## src/rtl/uart_in_pkg.sv

```systemverilog
// Shared constants and types for the simulation UART input responder.
package uart_in_pkg;

    localparam logic [7:0]  UART_IDLE_CH = 8'hFF;
    localparam int unsigned UART_CNT_W   = 32;

    typedef enum logic [0:0] {
        StReady,
        StGap
    } uart_in_state_e;

endpackage

```

## src/rtl/uart_in_fifo.sv

```systemverilog
// Character FIFO: circular buffer with wrapping pointers and a separate occupancy counter.
module uart_in_fifo #(
    parameter int unsigned DEPTH = 16
) (
    input  logic                     clock,
    input  logic                     reset,
    input  logic                     push_valid,
    input  logic [7:0]               push_ch,
    output logic                     push_ready,
    input  logic                     pop,
    output logic [7:0]               head,
    output logic [$clog2(DEPTH):0]   level
);

    localparam int unsigned PtrW = $clog2(DEPTH);
    localparam int unsigned LvlW = PtrW + 1;

    logic [7:0]      mem [DEPTH];
    logic [PtrW-1:0] wr_ptr_q, wr_ptr_d;
    logic [PtrW-1:0] rd_ptr_q, rd_ptr_d;
    logic [LvlW-1:0] level_q, level_d;
    logic            push;

    // Full is judged on the registered level only, so a same-cycle pop never frees a slot.
    assign push_ready = (level_q != LvlW'(DEPTH));
    assign push       = push_valid && push_ready;
    assign head       = mem[rd_ptr_q];
    assign level      = level_q;

    always_comb begin
        wr_ptr_d = wr_ptr_q;
        rd_ptr_d = rd_ptr_q;
        level_d  = level_q;
        if (push) begin
            wr_ptr_d = wr_ptr_q + PtrW'(1);
        end
        if (pop) begin
            rd_ptr_d = rd_ptr_q + PtrW'(1);
        end
        case ({push, pop})
            2'b10:   level_d = level_q + LvlW'(1);
            2'b01:   level_d = level_q - LvlW'(1);
            default: level_d = level_q;
        endcase
    end

    always_ff @(posedge clock) begin
        if (!reset) begin
            wr_ptr_q <= '0;
            rd_ptr_q <= '0;
            level_q  <= '0;
        end else begin
            wr_ptr_q <= wr_ptr_d;
            rd_ptr_q <= rd_ptr_d;
            level_q  <= level_d;
        end
    end

    always_ff @(posedge clock) begin
        if (push) begin
            mem[wr_ptr_q] <= push_ch;
        end
    end

endmodule

```

## src/rtl/uart_in_responder.sv

```systemverilog
// Serves UART read strobes from a host-fed FIFO, with an optional idle gap after each character.
module uart_in_responder
    import uart_in_pkg::*;
#(
    parameter int unsigned DEPTH = 16,
    parameter int unsigned GAP   = 0
) (
    input  logic                    clock,
    input  logic                    reset,
    input  logic                    push_valid,
    input  logic [7:0]              push_ch,
    output logic                    push_ready,
    input  logic                    uart_in_valid,
    output logic [7:0]              uart_in_ch,
    output logic [$clog2(DEPTH):0]  level,
    output logic [UART_CNT_W-1:0]   delivered_cnt,
    output logic [UART_CNT_W-1:0]   empty_reads
);

    localparam int unsigned GapW = (GAP > 1) ? $clog2(GAP) : 1;

    uart_in_state_e        state_q, state_d;
    logic [GapW-1:0]       gap_cnt_q, gap_cnt_d;
    logic [UART_CNT_W-1:0] delivered_cnt_q, delivered_cnt_d;
    logic [UART_CNT_W-1:0] empty_reads_q, empty_reads_d;
    logic [7:0]            head;
    logic                  deliverable;
    logic                  pop;

    uart_in_fifo #(
        .DEPTH (DEPTH)
    ) u_fifo (
        .clock      (clock),
        .reset      (reset),
        .push_valid (push_valid),
        .push_ch    (push_ch),
        .push_ready (push_ready),
        .pop        (pop),
        .head       (head),
        .level      (level)
    );

    // A push this cycle is not visible here: head/level are registered, so no bypass.
    assign deliverable   = (state_q == StReady) && (level != '0);
    assign pop           = uart_in_valid && deliverable;
    assign uart_in_ch    = deliverable ? head : UART_IDLE_CH;
    assign delivered_cnt = delivered_cnt_q;
    assign empty_reads   = empty_reads_q;

    always_comb begin
        state_d   = state_q;
        gap_cnt_d = gap_cnt_q;
        unique case (state_q)
            StReady: begin
                if (pop && (GAP > 0)) begin
                    state_d   = StGap;
                    gap_cnt_d = GapW'(GAP - 1);
                end
            end
            StGap: begin
                if (gap_cnt_q == '0) begin
                    state_d = StReady;
                end else begin
                    gap_cnt_d = gap_cnt_q - GapW'(1);
                end
            end
            default: state_d = StReady;
        endcase
    end

    always_comb begin
        delivered_cnt_d = delivered_cnt_q;
        empty_reads_d   = empty_reads_q;
        if (pop && (delivered_cnt_q != '1)) begin
            delivered_cnt_d = delivered_cnt_q + UART_CNT_W'(1);
        end
        if (uart_in_valid && !deliverable && (empty_reads_q != '1)) begin
            empty_reads_d = empty_reads_q + UART_CNT_W'(1);
        end
    end

    always_ff @(posedge clock) begin
        if (!reset) begin
            state_q         <= StReady;
            gap_cnt_q       <= '0;
            delivered_cnt_q <= '0;
            empty_reads_q   <= '0;
        end else begin
            state_q         <= state_d;
            gap_cnt_q       <= gap_cnt_d;
            delivered_cnt_q <= delivered_cnt_d;
            empty_reads_q   <= empty_reads_d;
        end
    end

endmodule
```

## config.mk

```make
export PLATFORM = asap7
export DESIGN_NAME = uart_in_responder
export DESIGN_NICKNAME = d
export VERILOG_FILES = /design/src/rtl/uart_in_pkg.sv /design/src/rtl/uart_in_fifo.sv /design/src/rtl/uart_in_responder.sv
export SDC_FILE = /design/constraint.sdc
export NUM_CORES = 1
export LEC_CHECK = 0
export ABC_AREA = 1
export BUFFER_PORTS_ARGS = -buffer_cell BUFx2_ASAP7_75t_R
export CORE_MARGIN = 1.2
export CORE_UTILIZATION = 61
export CORNER = WC
export DETAILED_ROUTE_END_ITERATION = 6
export GPL_TIMING_DRIVEN = 0
export PLACE_DENSITY = 0.79
export SYNTH_ARGS = -nofsm -noshare
export SYNTH_HDL_FRONTEND = slang
export SYNTH_SLANG_ARGS = --single-unit
```

## constraint.sdc

```tcl
# times in ps, capacitances in fF
create_clock -name clock -period 720 [get_ports clock]
set_input_delay 72 -clock clock [delete_from_list [all_inputs] [get_ports clock]]
set_output_delay 72 -clock clock [all_outputs]
set_load 2 [all_outputs]
```

After elaboration in Yosys (flattened, before gate mapping)
Memories as Yosys holds them, arrays and structs flattened. A register that Yosys moved wholly into a read port is not among the register bits.
Cells that the tools add are included.
W data, S select, Z words.

word-level totals
  memory bits (writable) = 128
  output and inout bits = 78
  register bits after elaboration = 79
  bits of input ports = 12
  memories = 1

memories
  name        depth  width  read ports  clocked after Yosys merged registers in  write ports  line                RTL
  u_fifo.mem  16     8      1           1                                        1            uart_in_fifo.sv:18  logic [7:0] mem [DEPTH];

operators by class
  $add $sub $neg = 7
  mux-type cells = 8
  reduce and logical (&&, ||, !) cells = 10
  equality and inequality tests = 5
  bitwise gates (word level) = 1

operator list
  operator                 number
  $add A32 B1 Y32 const B  2
  $ne A32 B32 Y1 const B   2
  $pmux W5 S2              1
  $add A4 B1 Y4 const B    2
  $mux W4                  2
  $mux W8                  1
  $logic_and A1 B1 Y1      6
  $add A5 B1 Y5 const B    1
  $ne A5 B5 Y1 const B     1
  $reduce_bool A5 Y1       1
  $sub A5 B1 Y5 const B    1
  $mux W1                  4
  $eq A2 B1 Y1 const B     1
  $eq A2 B2 Y1 const B     1
  $reduce_and A2 Y1        1
  $reduce_bool A2 Y1       1
  $logic_not A1 Y1         1
  $not A1 Y1               1
  $sub A1 B1 Y1 const B    1

Logic depth before layout (Yosys ltp)
Gate-level depths: netlist of the first run.

  depth after elaboration = 5
  gate-level depth with buffers = 14
  mapped depth without buffers = 13

By module
From an unflattened synthesis of the first run, not the netlist that was laid out.

second synthesis, totals
  cells, all modules = 1,450
  area, all modules = 179.932 um^2

by module, submodules not included
  module             area each (um^2)  instances  cells an instance
  uart_in_fifo       104.072           1          774
  uart_in_responder  75.860            1          676

Least setup slack after synthesis of the first run
OpenSTA, ideal clock, no wires.

  path kind = reg2reg
  from = register u_fifo.level_q[3] (netlist: u_fifo.level[3])
  to = register u_fifo.level_q[3] (netlist: u_fifo.level[3])
  path slack = 83.7 ps
  buffers on the path = 1
  library setup time = 29.9 ps
  period minus slack after synthesis = 636.3 ps
  stages on the path, launching flop included = 15
  arrival time = 606.4 ps
  cell sequence = DFFHQNx1 > AND2x4 > AND3x1 > BUFx6f > AOI21x1 > INVx1 > NOR2x1 > FAx1 > INVx1 > FAx1 > XOR2x2 > INVx1 > OR3x1 > OA21x2 > AOI21x1

between the ends
  cells in the longest elaborated chain, start to end = 5
  elaborated cells between the ends (all ways) = 11
  classes of those cells = add/sub: 2; eq/ne: 3; mux: 1; reduce/logical: 5

RTL lines
  item                                                                   line                RTL
  start: declaration                                                     uart_in_fifo.sv:21  logic [LvlW-1:0] level_q, level_d;
  start signal: assignment                                               uart_in_fifo.sv:55  level_q <= level_d;
  parallel branches: the longest is 5 deep, another holds $sub A5 B1 Y5  -

Several ways; the timed one is not identified.
A chain may end at the register's enable or synchronous reset.

Final worst setup path of the first run
  from = register u_fifo.level_q[2] (netlist: u_fifo.level[2])
  to = register u_fifo.level_q[3] (netlist: u_fifo.level[3])

Same word-level chain as after synthesis.

==> results of run 1 <==
through the flow:
stage / setup slack, ps / area [um^2] / total power, mW
global route: 0.802 / 178 / 0.926
global placement: 28.1 / 170 / 0.660
finish: 29.1 / 178 / 0.901
detailed placement: 25.8 / 170 / 0.662
floorplan: 83.7 / 160 / 0.610
CTS: 25.2 / 178 / 0.901
tightest hold or removal path: cells and delay by family:
family,cells,cell delay [ps]
compound gates,1,36
buf+inv,2,61
power groups by stage:
stage | combinational (mW) | clock (mW) | sequential, mW
global route | 0.302 | 0.256 | 0.369
detailed placement | 0.287 | 0 | 0.376
finish | 0.289 | 0.245 | 0.367
global placement | 0.284 | 0 | 0.376
CTS | 0.289 | 0.246 | 0.367
floorplan | 0.238 | 0 | 0.372
layout make-up:
class | instances | share of cell area (%)
Sequential cell | 209 | 34.2
Tap cell | 118 | 1.93
Clock inverter | 1 | 0.0409
Clock buffer | 45 | 4.03
Timing Repair Buffer | 101 | 4.13
Buffer | 78 | 4.65
Inverter | 113 | 2.81
Multi-Input combinational cell | 869 | 48.2
sequential cells by signal (all words and copies together) (netlist names), named ones only:
signal,count
u_fifo.rd_ptr_q,4
u_fifo.mem,128
delivered_cnt,32
u_fifo.wr_ptr_q,4
u_fifo.level,5
empty_reads,32
repair_timing:
item                                    in CTS  in global routing
hold endpoints to repair                    50                  9
hold buffers                                 9                  3
gates resized for setup                      0                  1
setup buffers                                0                  0
endpoints found under the setup margin       0                  1
worst max path at each step:
stage | from | end | slack, ps
detailed placement | u_fifo.level[3] | u_fifo.level[3] | 26
global route | u_fifo.level[2] | u_fifo.level[3] | 0.8
floorplan | u_fifo.level[3] | u_fifo.level[3] | 84
finish | u_fifo.level[2] | u_fifo.level[3] | 29
CTS | u_fifo.level[3] | u_fifo.level[3] | 25
global placement | u_fifo.level[3] | u_fifo.level[3] | 28
cell usage after synthesis, types with 4 or more instances:
| library cell | count | area [um^2] |
|---|---|---|
| BUFx6f | 15 | 2.19 |
| NAND2x1 | 213 | 18.6 |
| XOR2x2 | 13 | 2.08 |
| INVx2 | 4 | 0.233 |
| BUFx2 | 43 | 3.13 |
| OA21x2 | 142 | 14.5 |
| AND4x1 | 5 | 0.510 |
| NOR2x1 | 93 | 8.14 |
| NAND3x1 | 18 | 2.89 |
| DFFHQNx1 | 209 | 60.9 |
| OR3x1 | 29 | 2.54 |
| AND3x1 | 44 | 3.85 |
| INVx1 | 109 | 4.77 |
| AOI21x1 | 60 | 7.00 |
| OAI21x1 | 26 | 3.03 |
| NOR3x1 | 16 | 2.57 |
| BUFx12f | 7 | 1.84 |
| AO21x1 | 157 | 13.7 |
| AOI211x1 | 11 | 1.92 |
| AND2x2 | 27 | 2.36 |
| BUFx3 | 13 | 1.14 |
metal layers:
metal / wire (um) / up-vias / track usage (%)
M1: - / 4417 / -
M2: 1230 / 6062 / 25.6
M3: 1640 / 509 / 24.0
M4: 274 / 79 / 2.54
M5: 67 / 0 / 1.84
M6: 0 / 0 / 0
M7: 0 / - / 0
kinds of logic (layout without fill, tap and decap cells):
| kind of cell | after synthesis | in the layout | share of synthesized area [%] |
|---|---|---|---|
| AO/OA/AOI/OAI | 397 | 397 | 25.2 |
| buffers and inverters | 191 | 338 | 8.30 |
| XOR/XNOR | 14 | 14 | 1.40 |
| AND/OR/NAND/NOR | 456 | 456 | 26.8 |
| flip-flops | 209 | 209 | 38.1 |
| adder cells (fa/ha/maj) | 2 | 2 | 0.255 |
==> results.cfg, run 1 <==
[run_status]
status = completed

[setup_path]
timing.critical_path.cells = AND2x4 > AND3x1 > BUFx6f > AOI21x1 > NOR2x1 > FAx1 > INVx1 > FAx1 > XOR2x2 > INVx1 > OR3x1 > OA21x2 > AOI21x1
r2r_slack_ps = 29
worstPathBufferInverterCount = 3
critPathLaunchType = register
criticalPathCategory = register to register
largest_stage_delay_worst_path_ps = 92
critical_register_to_register_path_startpoint = u_fifo.level[2]
critical_path.reg2reg.endpoint = u_fifo.level[3]
critical_path_peak_fanout = 9
r2r_cells = 13
worst-path-stages = 13
critPathTopFamily = simple AND/OR/NAND/NOR gates
arrival_ps = 806
critical_path_required_ps = 835
critical_path_end_type = register
slowest_stage = DFFHQNx1

[place]
placedCellCount = 1476
portBuffers = 89
gp_congestion = 0.559
place_hpwl_um = 2370

[drt]
vias = 11100
vias_per_cell = 7.21
drt-total-wl_um = 3210
first_iter_violations = 235
dr.pass1.iters = 4
post-route-drc-count = 0
wire_per_inst_um = 2.09
postRouteAntennaNets = 0

[power]
seq_power_share_pct = 40.7
portion_of_total_power_attributed_to_combinational_logic_pct = 32.1
power.density_cell_area_mw_per_mm2 = 5050
ir_worst_vdd_v = 0.00276
clkPwrFrac_pct = 27.2
internal-power_mw = 0.622
total_switching_power_mw = 0.276
power.share.switching_pct = 30.7
cellLeakagePower_nw = 2340

[finish]
antenna_cells = 0
layout.filler_cells = 1391
area.growth.synth_to_final_pct = 11.3
finalNonFillerCells = 1534
fraction_of_layout_instances_using_a_drive_strength_above_1_pct = 29.8
layout_commonest_cell = NAND2x1
multi_input_comb_area_um2 = 85.9
finish.utilization_pct = 69.3
layout.nets = 1412
highest_count_cells_in_the_layout_ignoring_fill_and_taps = NAND2x1 (213), DFFHQNx1 (209), AO21x1 (157)
ff_latch_area_um2 = 60.9

[die]
io_pins = 90
floorplan.initialDensity_pct = 62.3
total_die_area_um2 = 346
placement_rows = 59
die-height_um = 18.6
core_area_um2 = 257
dieWidth_um = 18.6

[timing]
grt_setup_unrepaired = false
fin_worst_hold_slack_ps = 5.84
fin_crit_sh_pct = 96.0
finalHoldViolations = 0
max_slew_margin_pct = 45.4
timing_worst_slew_pin_value_ps = 175
setup_viol = 0
setup_clock_skew_after_layout_ps = 10.1
fin_setup_tns_ps = 0
period_needed_ps = 691
max_freq_mhz = 1450
timing.final.max_slew_violations = 0

[synthesis]
synth_fp_nets = 1283
synth-seq-cells = 209
syn_area_per_cell_um2 = 0.126
cell_area_after_technology_mapping_um2 = 160
postSynth.topFlopCell = DFFHQNx1
synth.yosys.seq_area_share_pct = 38.1
ys_async_sr_fraction_pct = 0
synth.distinct_cells = 29
synthesized_instance_count = 1269
yosys_warnings = 1

[cts]
tritoncts = done
clkSinkCount = 209
tritoncts.num_buffers = 26
clockRootBuffer = BUFx4
ctsLongestPathBuffers = 3
clock_latency_ps = 141
path_clk_slew_ps = 24
cts.htree.levels = 1

[global_route]
track_usage_pct = 11.2
first_global_vias = 10300
grt_overflow = 0
grt_first_pass_wirelength_um = 5100
grt_max_degree = 13

[worst_hold_path]
min_path_type = primary input to register
worstHoldStart = push_ch[6]
min_delay_path_depth = 3
worst_hold_path.endpoint = u_fifo.mem[15][6]

[flow_run]
maxCapViolCount = 0
Note: power is estimated with default switching activity, not from simulation.
==> inputs of run 2 (changes only) <==
--- a/config.mk
+++ b/config.mk
@@ -8,11 +8,11 @@
 export ABC_AREA = 1
 export BUFFER_PORTS_ARGS = -buffer_cell BUFx2_ASAP7_75t_R
 export CORE_MARGIN = 1.2
-export CORE_UTILIZATION = 61
+export CORE_UTILIZATION = 65
 export CORNER = WC
 export DETAILED_ROUTE_END_ITERATION = 6
 export GPL_TIMING_DRIVEN = 0
-export PLACE_DENSITY = 0.79
+export PLACE_DENSITY = 0.84
 export SYNTH_ARGS = -nofsm -noshare
 export SYNTH_HDL_FRONTEND = slang
 export SYNTH_SLANG_ARGS = --single-unit
==> constraint.sdc (replaced) <==
# times in ps, capacitances in fF
create_clock -name clock -period 830 [get_ports clock]
set_input_delay 83 -clock clock [delete_from_list [all_inputs] [get_ports clock]]
set_output_delay 83 -clock clock [all_outputs]
set_load 2 [all_outputs]
==> run 2 against run 1 <==
  * Sequential power down 13%
  * Final area down 0.72%
  * Critical endpoint unchanged
  * Fmax up 0.37%
  * Register-to-register slack better by 110 ps
==> results.cfg, run 2 (same netlist as run 1, synthesis figures left out) <==
[run_status]
status = completed

[global_route]
track_usage_pct = 11.8
grt_max_degree = 13
first_global_vias = 10400
global_route.peak_usage_layer = M2
grt_first_pass_wirelength_um = 5090
grt_overflow = 0
m3_usage_pct = 25.5
groute.layer.m2.usage_pct = 26.9
grtUsagem4_pct = 2.53

[timing]
max_freq_mhz = 1450
timing_worst_slew_pin_value_ps = 172
timing.final.max_slew_violations = 0
finalHoldViolations = 0
grt_setup_unrepaired = false
max_slew_margin_pct = 46.2
setup_viol = 0
period_needed_ps = 688
fin_crit_sh_pct = 82.9
setup_clock_skew_after_layout_ps = 10.1
fin_setup_tns_ps = 0

[drt]
dr.pass1.iters = 4
drt-total-wl_um = 3210
first_iter_violations = 204
post-route-drc-count = 0
vias = 11100
postRouteAntennaNets = 0
wire_per_inst_um = 2.11
vias_per_cell = 7.30

[setup_path]
cpMostUsedCell = INVx1
critPathLaunchType = register
slowest_stage = DFFHQNx1
critical_path.endpoint = u_fifo.level[3]
critical_register_to_register_path_startpoint = u_fifo.level[3]
critical_path_required_ps = 950
r2r_slack_ps = 142
critical_path.reg2reg.endpoint = u_fifo.level[3]
largest_stage_delay_worst_path_ps = 95
criticalPathCategory = register to register
timing.critical_path.cells = AND2x4 > AND3x1 > BUFx6f > AOI21x1 > INVx1 > NOR2x1 > FAx1 > INVx1 > FAx1 > XOR2x2 > INVx1 > OR3x1 > OA21x2 > AOI21x1
critical_path_end_type = register
critPathTopFamily = simple AND/OR/NAND/NOR gates
worstPathBufferInverterCount = 4
arrival_ps = 808
worst-path-stages = 14
r2r_cells = 14
critical_path_peak_fanout = 7
setup.worst_path.start = u_fifo.level[3]

[place]
placedCellCount = 1472
place_hpwl_um = 2370
portBuffers = 89
gp_congestion = 0.589

[die]
io_pins = 90
floorplan.initialDensity_pct = 66.7
placement_rows = 57
die-height_um = 18.1
core_area_um2 = 240
total_die_area_um2 = 328
dieWidth_um = 18.1

[cts]
clockRootBuffer = BUFx4
clkSinkCount = 209
cts.htree.levels = 1
clock_latency_ps = 141
path_clk_slew_ps = 24
tritoncts = done
ctsLongestPathBuffers = 3
tritoncts.num_buffers = 26
cts.repair_timing.setup_buffer_count = 0
cts_resizes = 0

[finish]
finalNonFillerCells = 1524
register_bank_with_the_most_flops = u_fifo.mem
fraction_of_layout_instances_using_a_drive_strength_above_1_pct = 29.4
largest_register_ff_count = 128
highest_count_cells_in_the_layout_ignoring_fill_and_taps = NAND2x1 (213), DFFHQNx1 (209), AO21x1 (157)
area.growth.synth_to_final_pct = 10.5
layout_commonest_cell = NAND2x1
layout.filler_cells = 1234
antenna_cells = 0
layout.nets = 1408

[worst_hold_path]
min_path_type = primary input to register
worstHoldStart = push_ch[3]

[flow_run]
maxCapViolCount = 0

[power]
cellLeakagePower_nw = 2310
power.density_cell_area_mw_per_mm2 = 4300
ir_worst_vdd_v = 0.00227
[run 2: cell count changes in the layout (fill, tap and decap cells not counted)]
cell	change
INVx1	+1
BUFx4f	-2
INVx2	-1
BUFx10	-2
BUFx2	-1
BUFx24	-1
[run 2: worst min path at each step]
stage                         to  slack, ps  cells past startpoint
6_report       u_fifo.mem[15][3]         16                      3
5_1_grt        u_fifo.mem[15][3]         10                      3
4_1_cts        u_fifo.mem[15][3]         13                      3
3_5_place_dp   delivered_cnt[31]         79                      1
3_3_place_gp   delivered_cnt[31]         79                      1
2_1_floorplan  delivered_cnt[31]         76                      1
[run 2: per-stage QoR]
stage                     total power, mW  hold slack, ps  worst slack, ps  util, %  area [um^2]
after detailed placement            0.575            79.1              139     70.8          170
after global placement              0.572            79.1              144     70.8          170
after global routing                0.783            9.77              107     73.7          177
after CTS                           0.761            12.5              136     73.7          177
final                               0.761            15.5              142     73.7          177
after floorplan                     0.529            76.3              194        -          160
[run 2: layout make-up]
class | instances | area [um^2] | area share [%]
sequential | 209 | 60.9 | 34.4
buffer | 78 | 8.30 | 4.69
multi-input combinational | 869 | 85.9 | 48.6
inverter | 113 | 5.00 | 2.83
tap | 114 | 3.32 | 1.88
timing repair buffer | 97 | 7.07 | 4.00
clock buffer | 43 | 6.33 | 3.58
clock inverter | 1 | 0.0729 | 0.0412
[run 2: power breakdown]
group | internal, mW | switching (mW)
sequential | 0.293 | 0.0247
clock | 0.110 | 0.0823
combinational | 0.119 | 0.130
total | 0.521 | 0.237
[run 2: worst register-to-register path, stage by stage, from the launching register on]
cell and delay [ps]:
DFFHQNx1 95, AND2x4 40, AND3x1 38, BUFx6f 31, AOI21x1 25, INVx1 73
NOR2x1 67, FAx1 66, INVx1 39, FAx1 42, XOR2x2 48, INVx1 13
OR3x1 44, OA21x2 28, AOI21x1 17
[run 2: layer usage]
metal  wire, um  share of wire (%)  vias up
M5           78                2.4        0
M6            0                  0        0
M7            0                  0        -
M4          325                 10       89
M3         1630                 51      607
M1            -                  -     4408
M2         1180                 37     6016
[run 2: timing repair]
item,4_1_cts,5_1_grt
hold endpoints to repair,47,0
hold buffers,8,0
setup endpoints to repair,0,0
==> inputs of run 3 (changes only) <==
--- a/config.mk
+++ b/config.mk
@@ -8,11 +8,11 @@
 export ABC_AREA = 1
 export BUFFER_PORTS_ARGS = -buffer_cell BUFx2_ASAP7_75t_R
 export CORE_MARGIN = 1.2
-export CORE_UTILIZATION = 65
+export CORE_UTILIZATION = 61
 export CORNER = WC
 export DETAILED_ROUTE_END_ITERATION = 6
 export GPL_TIMING_DRIVEN = 0
-export PLACE_DENSITY = 0.84
+export PLACE_DENSITY = 0.79
 export SYNTH_ARGS = -nofsm -noshare
 export SYNTH_HDL_FRONTEND = slang
 export SYNTH_SLANG_ARGS = --single-unit
==> constraint.sdc (replaced) <==
# times in ps, capacitances in fF
create_clock -name clock -period 710 [get_ports clock]
set_input_delay 71 -clock clock [delete_from_list [all_inputs] [get_ports clock]]
set_output_delay 71 -clock clock [all_outputs]
set_load 2 [all_outputs]
==> run 3 against run 2 <==
  * Sequential power grew 17%
  * Total power increased by 20%
  * Fmax up 2.7%
  * Final area up 0.84%
  * Combinational power grew 17%
  * Highest routed layer unchanged
  * Critical path depth is 1 lower
==> results.cfg, run 3 (same netlist as run 1, synthesis figures left out) <==
[run_status]
status = completed

[worst_hold_path]
min_delay_path_depth = 3
worst_hold_path.endpoint = u_fifo.mem[15][5]
min_path_type = primary input to register
worstHoldStart = push_ch[5]

[cts]
clockRootBuffer = BUFx4
clock_latency_ps = 141
cts.htree.levels = 1
tritoncts.num_buffers = 26
clkSinkCount = 209
path_clk_slew_ps = 24
tritoncts = done
ctsLongestPathBuffers = 3
cts.repair_timing.setup_buffer_count = 0

[drt]
vias_per_cell = 7.16
drt-total-wl_um = 3210
vias = 11000
m4WireLength_um = 272
dr.pass1.iters = 4
drt-m2-wl_um = 1230
wire_per_inst_um = 2.09
dr_wl_m3_um = 1640
post-route-drc-count = 0
postRouteAntennaNets = 0
first_iter_violations = 254

[setup_path]
r2r_slack_ps = 40
slowest_stage = DFFHQNx1
critical_path.reg2reg.endpoint = u_fifo.level[3]
timing.critical_path.cells = AND2x4 > AND3x1 > BUFx6f > AOI21x1 > NOR2x2 > FAx1 > INVx1 > FAx1 > XOR2x2 > INVx1 > OR3x1 > OA21x2 > AOI21x1
r2r_cells = 13
arrival_ps = 785
critical_path_peak_fanout = 9
critical_register_to_register_path_startpoint = u_fifo.level[2]
critPathLaunchType = register
criticalPathCategory = register to register
largest_stage_delay_worst_path_ps = 92
critical_path_end_type = register
critical_path_required_ps = 825

[finish]
area.growth.synth_to_final_pct = 11.4
layout_commonest_cell = NAND2x1
layout.nets = 1414
antenna_cells = 0
largest_register_ff_count = 128
multi_input_comb_area_um2 = 86.0
highest_count_cells_in_the_layout_ignoring_fill_and_taps = NAND2x1 (213), DFFHQNx1 (209), AO21x1 (157)
fin_area_um2 = 178
layout.filler_cells = 1388
register_bank_with_the_most_flops = u_fifo.mem
ff_latch_area_um2 = 60.9
fraction_of_layout_instances_using_a_drive_strength_above_1_pct = 30.0

[die]
die-height_um = 18.6
core_area_um2 = 257
dieWidth_um = 18.6
io_pins = 90
total_die_area_um2 = 346
floorplan.initialDensity_pct = 62.3
placement_rows = 59

[timing]
max_freq_mhz = 1490
setup_viol = 0
finalHoldViolations = 0
period_needed_ps = 670
setup_clock_skew_after_layout_ps = 10.6
timing_worst_slew_pin_value_ps = 191
fin_crit_sh_pct = 94.4
grt_setup_unrepaired = false
timing.final.max_slew_violations = 0
max_slew_margin_pct = 40.5
fin_setup_tns_ps = 0

[power]
cellLeakagePower_nw = 2340
power.density_cell_area_mw_per_mm2 = 5120
ir_worst_vdd_v = 0.00282
post-layout-total-power_mw = 0.914

[global_route]
grt_max_degree = 13
grt_first_pass_wirelength_um = 5100
first_global_vias = 10300
track_usage_pct = 11.2
grt_overflow = 0

[place]
gp_congestion = 0.559
place_hpwl_um = 2370
portBuffers = 89
placed_cell_area_um2 = 170

[flow_run]
maxCapViolCount = 0
[run 3: cell types whose count changed in the layout (fill, tap and decap cells not counted), sizes merged]
cell  change
BUF       +8
[run 3: cell type report]
class / instances / area share (%)
inverters: 113 / 2.81
repair buffers: 103 / 4.21
multi-input cells: 869 / 48.2
clock buffers: 45 / 4.03
flip-flops and latches: 209 / 34.2
plain buffers: 78 / 4.65
clock inverters: 1 / 0.0409
well taps: 118 / 1.93
[run 3: worst max-delay path by stage]
stage,from,end,slack [ps]
6_report,u_fifo.level[2],u_fifo.level[3],40
5_1_grt,u_fifo.level[2],u_fifo.level[3],13
4_1_cts,u_fifo.level[3],u_fifo.level[3],15
3_5_place_dp,u_fifo.level[3],u_fifo.level[3],16
3_3_place_gp,u_fifo.level[3],u_fifo.level[3],18
2_1_floorplan,u_fifo.level[3],u_fifo.level[3],74
[run 3: per-layer routing]
layer / up-vias / track usage, % / share of wire (%)
M1: 4421 / - / -
M2: 6026 / 25.6 / 38
M3: 467 / 24.0 / 51
M4: 79 / 2.54 / 8.5
M5: 0 / 1.84 / 2.1
M6: 0 / 0 / 0
M7: - / 0 / 0
[run 3: power breakdown]
| group | internal, mW | switching, mW | leakage (nW) | total (mW) |
|---|---|---|---|---|
| Sequential | 0.342 | 0.0290 | 634 | 0.372 |
| Combinational | 0.139 | 0.153 | 1570 | 0.294 |
| Clock | 0.150 | 0.0989 | 135 | 0.249 |
[run 3: repair_timing]
action	CTS	global route
resized for setup	0	2
endpoints found under the hold margin	50	16
hold buffers	9	5
setup endpoints to repair	0	1
[run 3: worst max-delay path: cells and delay by family, from the launching register on]
family / cells / cell delay (ps)
AND/OR/NAND/NOR: 4 / 178
XOR/XNOR: 1 / 49
AO/OA/AOI/OAI: 3 / 135
flip-flops: 1 / 92
buffers and inverters: 3 / 81
adder cells (fa/ha/maj): 2 / 104
[run 3: per-stage QoR]
| step | setup slack, ps | hold WS [ps] | instances | util (%) |
|---|---|---|---|---|
| after floorplan | 73.7 | 76.3 | 1269 | - |
| after global placement | 18.1 | 78.3 | 1476 | 66.1 |
| after detailed placement | 15.8 | 80.3 | 1476 | 66.1 |
| after CTS | 15.2 | 0.216 | 1531 | 69.2 |
| after global routing | 13.1 | 1.29 | 1536 | 69.4 |
| final | 40.0 | 7.39 | 1536 | 69.4 |
